==> config.mk <==
export PLATFORM = asap7
export DESIGN_NAME = pc_gen
export DESIGN_NICKNAME = d
export VERILOG_FILES = /design/src/rtl/pc_gen.sv
export SDC_FILE = /design/constraint.sdc
export NUM_CORES = 1
export LEC_CHECK = 0
export BUFFER_PORTS_ARGS = -buffer_cell BUFx2_ASAP7_75t_R
export CAP_MARGIN = 5
export CORE_MARGIN = 2
export CORE_UTILIZATION = 45
export CORNER = TC
export DETAILED_ROUTE_END_ITERATION = 8
export PLACE_DENSITY = 0.73
export SLEW_MARGIN = 20
export SYNTH_ARGS = -nofsm -noshare
export SYNTH_HDL_FRONTEND = slang
export SYNTH_SLANG_ARGS = --single-unit
==> constraint.sdc <==
# times in ps, capacitances in fF
create_clock -name clk -period 306 [get_ports clk]
set_input_delay 30.6 -clock clk [delete_from_list [all_inputs] [get_ports clk]]
set_output_delay 30.6 -clock clk [all_outputs]
set_load 2 [all_outputs]
==> src/rtl/pc_gen.sv <==
// Fetch-stage program counter: sequential advance, stall hold, branch/jump
// redirect (buffered while stalled), and exception vectoring with EPC capture.
module pc_gen #(
  parameter int unsigned         WIDTH        = 32,
  parameter logic [WIDTH-1:0]    RESET_VECTOR = 32'h0000_0000,
  parameter logic [WIDTH-1:0]    EXC_VECTOR   = 32'h8000_0180,
  parameter int unsigned         INC          = 4
) (
  input  logic             clk,
  input  logic             reset,
  input  logic             stall,
  input  logic             redirect_valid,
  input  logic [WIDTH-1:0] redirect_target,
  input  logic             exc_valid,
  output logic [WIDTH-1:0] pc_out,
  output logic [WIDTH-1:0] pc_plus_inc,
  output logic             pc_valid,
  output logic             pend_valid,
  output logic [WIDTH-1:0] epc
);

  // IDLE: no buffered redirect. PENDING: pend_target holds a redirect that
  // arrived while fetch was stalled. pend_valid is a direct view of the state.
  typedef enum logic {
    IDLE    = 1'b0,
    PENDING = 1'b1
  } state_t;

  localparam logic [WIDTH-1:0] INC_W = WIDTH'(INC);

  state_t           state_q, state_d;
  logic [WIDTH-1:0] pc_q, pc_d;
  logic [WIDTH-1:0] pend_target_q, pend_target_d;
  logic [WIDTH-1:0] epc_q, epc_d;
  logic             pc_valid_q;
  logic [WIDTH-1:0] pc_seq;

  assign pc_seq = pc_q + INC_W;

  always_ff @(posedge clk) begin
    if (reset) begin
      state_q       <= IDLE;
      pc_q          <= RESET_VECTOR;
      pend_target_q <= '0;
      epc_q         <= '0;
      pc_valid_q    <= 1'b0;
    end else begin
      state_q       <= state_d;
      pc_q          <= pc_d;
      pend_target_q <= pend_target_d;
      epc_q         <= epc_d;
      pc_valid_q    <= 1'b1;
    end
  end

  always_comb begin
    state_d       = state_q;
    pc_d          = pc_q;
    pend_target_d = pend_target_q;
    epc_d         = epc_q;

    if (exc_valid) begin
      // Exceptions win over stall and redirect, and drop any pending target.
      pc_d    = EXC_VECTOR;
      epc_d   = pc_q;
      state_d = IDLE;
    end else if (redirect_valid && !stall) begin
      pc_d    = redirect_target;
      state_d = IDLE;
    end else if (redirect_valid && stall) begin
      // Newest redirect overwrites an older buffered one.
      pend_target_d = redirect_target;
      state_d       = PENDING;
    end else if (!stall) begin
      case (state_q)
        PENDING: begin
          pc_d    = pend_target_q;
          state_d = IDLE;
        end
        default: begin
          pc_d = pc_seq;
        end
      endcase
    end
  end

  assign pc_out      = pc_q;
  assign pc_plus_inc = pc_seq;
  assign pc_valid    = pc_valid_q;
  assign pend_valid  = (state_q == PENDING);
  assign epc         = epc_q;

endmodule

==> results summary <==
The total power density per cell area came out at about 8600 nW/um^2. Ranked by total cell area, the synthesized netlist is headed by DFFHQNx1_ASAP7_75t_R (37%), OA211x2_ASAP7_75t_R (14%), NAND2x1_ASAP7_75t_R (9.9%). The post-synthesis share of cell area spent on full adders, half adders and majority gates is 0%. The number of pins with negative max-slew slack in the final report is 0. The arrival time at the worst endpoint is between 300 and 400 ps. The CTS buffer count came out at 9. The count of cells in the finished layout, fillers not included, comes to 902.

The cell with the most instances after synthesis is DFFHQNx1_ASAP7_75t_R. Setup repair after global routing could not meet its margin everywhere. After synthesis, the mean cell area works out to 0.126 sq um. The per-cell via count in the routed design came out at 7.20.

The region available for standard cell placement spans about 160 sq um. STA classifies the critical path endpoint as an output port. The headroom to the max-slew limit is approximately 64%. The routed length on M2 came out at 771 um. The post-route worst setup slack is -67.3 ps. The transition time at the pin with the least slew margin came out at 116 ps. The wire length of the first global-routing pass came out at 3.17 mm.

The net count reported at finish came out at 840. The worst hold-check slack is approximately 9.6 ps. TritonCTS built the clock tree. The critical setup path kind is flop to output port.

The final clock period utilization by the worst path is 122%. Entering global routing, the biggest net connects 46 pins. The top cell type by area accounts for roughly 37% of the synthesized area.

The maximum VDD drop is between 0.003 and 0.004 V. The leakage power is around 0.096 uW. The minimum clock period came out at around 370 ps. The final RePlAce weighted congestion is roughly 0.60. In this run the remaining antenna-violating nets after routing total 0. The clock skew came out at about 4.8 ps. The starting utilization of the core area came out at 46.4%.

The floorplan has 47 rows. For this block, the via count after detailed routing is ~6,500. The share of synthesized flip-flops with an asynchronous set or reset came out at 0%.

The routed length on M4 came out at roughly 250 um. The iteration-0 DRC count of the detailed router is around 130. Among all flip-flop cells after synthesis, the most frequent one is DFFHQNx1_ASAP7_75t_R. The run finished, with violations left. The area overhead of the layout relative to synthesis came out at 27.9%. Counting flops and latches in the post-synthesis netlist gives slightly below 100. The vertical extent of the die is approximately 17 um. The final reports fail on setup timing. The distinct cell type count after synthesis came out at 30. CTS built an H-tree with a depth of 3. The worst-path maximum fanout came out at 7. The number of endpoints with negative hold slack in the final report is 0. The post-synthesis share of cell area spent on and, or, nand and nor gates is a little over a fifth. For the worst setup path, the data required time is between 200 and 300 ps. The type of the most critical hold path is primary input to flop. The horizontal die dimension came out at 17.0 um. The category of the worst setup path launch point is a flop. Once detailed placement completed, the half-perimeter wirelength came to 1.50 mm. The clock reaches the later pin of the worst-skew pair after about 67 ps. The clock edge transition at the registers on the reported setup and hold paths is 31 ps. After routing the design area is 97.6 sq um. After detailed placement, the total cell area comes to 89.3 sq um. In the synthesized netlist, the cells that appear most often are DFFHQNx1_ASAP7_75t_R (98), OA211x2_ASAP7_75t_R (92), NAND2x1_ASAP7_75t_R (86), INVx1_ASAP7_75t_R (74), BUFx2_ASAP7_75t_R (51).

The clock net sink count is 98. The synthesized net count came out at around 650. The sequential element share of the synthesized area came out at between 30% and 40%.

The number of warnings reported in the yosys synthesis log came out at 1. Across the run, the number of max-cap violations was 0. The cell area after synthesis came out at approximately 76 sq um. Derived from the worst setup path, the maximum achievable clock frequency is around 2.7 GHz. The count of boundary I/O pins came out at about 140.

The remaining design rule violation count came out at 0. Across all register-to-register paths, the minimum setup slack is -8 ps. The compound-gate portion of the synthesized area came out at around 28%. Counting along the longest clock path gives a buffer depth of 2. The count of buffers from port buffering came out at around 130. The share of post-route cells with drive strength above 1 is 50.6%.

The gate count of the mapped netlist came out at around 610. The overall fraction of global-route tracks in use came out at between 8 and 9%. The detailed-routing iteration count for the pre-antenna-repair pass is 4. By area, the combinational part of the netlist is dominated by compound AO/OA/AOI/OAI gates. The wire length per cell after detailed routing is between 2 and 2.5 um.

The parity-gate share of the synthesized area counting xor and xnor cells came out at between 3 and 4%. The total overflow reported by the global router is 0. The wire length after detailed routing came out at about 2.1 mm. The total inserted antenna cells is 0. The amount of wire on M3 after detailed routing came out at about 960 um. The number of global-route vias before repair is 5,937. Setup violations remaining at the end of the flow were counted as 27. The CTS root buffer is BUFx4_ASAP7_75t_R. The number of placed instances with taps included is 830.

The largest area contributor in the netlist is DFFHQNx1_ASAP7_75t_R. The die covers around 290 sq um.
-- registers in the layout, summed over array words and instances (netlist names) --
register       flops
pend_valid         1
pend_target_q     32
pc_out            32
epc               32
pc_valid           1
-- metrics by stage --
stage	total power [uW]	setup TNS, ps	util, %	setup slack, ps
final	840	-1192	59.4	-67.3
after global routing	864	-1480	59.4	-77.7
after CTS	841	-1287	59.0	-68.6
after detailed placement	591	-1.13	54.3	-1.13
after global placement	589	0	54.3	3.06
after floorplan	542	-38.3	-	-13.4
-- cells in the final DEF (no fill, tap or decap), types with 3 or more instances in the layout --
master | netlist | layout
BUFx2_ASAP7_75t_R | 51 | 147
DFFHQNx1_ASAP7_75t_R | 98 | 97
OA211x2_ASAP7_75t_R | 92 | 92
NAND2x1_ASAP7_75t_R | 86 | 86
INVx1_ASAP7_75t_R | 74 | 73
BUFx3_ASAP7_75t_R | 3 | 68
AO21x1_ASAP7_75t_R | 39 | 39
BUFx6f_ASAP7_75t_R | 2 | 25
NOR2x1_ASAP7_75t_R | 24 | 22
OR3x1_ASAP7_75t_R | 21 | 20
XNOR2x2_ASAP7_75t_R | 16 | 16
OR4x1_ASAP7_75t_R | 15 | 14
AND2x2_ASAP7_75t_R | 14 | 14
OA21x2_ASAP7_75t_R | 12 | 12
OAI21x1_ASAP7_75t_R | 9 | 9
BUFx4_ASAP7_75t_R | 0 | 9
AOI21x1_ASAP7_75t_R | 8 | 8
AND3x1_ASAP7_75t_R | 6 | 6
AO32x1_ASAP7_75t_R | 6 | 6
AO221x1_ASAP7_75t_R | 6 | 6
OR2x2_ASAP7_75t_R | 5 | 5
OR5x1_ASAP7_75t_R | 4 | 4
OA31x2_ASAP7_75t_R | 3 | 3
AOI221x1_ASAP7_75t_R | 3 | 3
BUFx4f_ASAP7_75t_R | 0 | 3
-- timing repair --
action	4_1_cts	5_1_grt
setup buffers	15	7
pin swaps	21	13
hold endpoints to repair	35	0
resized for setup	45	6
cloned	1	0
hold buffers	35	0
endpoints found under the setup margin	26	31
-- routing by layer --
metal | GRT usage [%] | up-vias | part of all wire, %
M1 | - | 2471 | -
M2 | 19.1 | 3451 | 37
M3 | 16.4 | 468 | 46
M4 | 2.99 | 99 | 12
M5 | 3.51 | 2 | 5.7
M6 | 0 | 0 | 0
M7 | 0 | - | 0
-- layout make-up --
type / count / area (sq um)
Multi-Input combinational cell: 380 / 40.7
Clock inverter: 2 / 0.146
Clock buffer: 14 / 1.91
Inverter: 74 / 3.25
Sequential cell: 98 / 28.6
Fill cell: 866 / 66.8
Timing Repair Buffer: 240 / 20.3
Tap cell: 94 / 2.74
-- worst max-delay path, stage by stage (launching register included) --
cell	delay, ps
DFFHQNx1_ASAP7_75t_R	57
OR5x1_ASAP7_75t_R	56
OR3x1_ASAP7_75t_R	38
BUFx6f_ASAP7_75t_R	24
OR4x1_ASAP7_75t_R	45
XNOR2x2_ASAP7_75t_R	36
BUFx6f_ASAP7_75t_R	18
-- path summary, 6_finish.rpt --
path,startpoint,cells past startpoint,end
setup / recovery,pc_out[5]$_SDFFE_PP0P_,6,pc_plus_inc[20]
hold / removal,redirect_target[14],3,pend_target_q[14]$_SDFFE_PP0P_
setup reg to reg,pc_out[5]$_SDFFE_PP0P_,7,pc_out[17]$_SDFFE_PP0P_
hold reg to reg,pend_target_q[10]$_SDFFE_PP0P_,3,pc_out[10]$_SDFFE_PP0P_
-- cell families (layout without fill, tap and decap cells) --
logic type / after synthesis / in the layout
compound gates: 183 / 183
simple gates: 179 / 179
buf+inv: 130 / 330
flops: 98 / 98
xor+xnor: 18 / 18
-- report_power, final --
part	switching (uW)	total, uW	internal (uW)
clock network	130	250	120
logic	89.0	179	90.0
registers	11.5	411	399
total	231	840	609
Power figures use the tool's default switching activity.
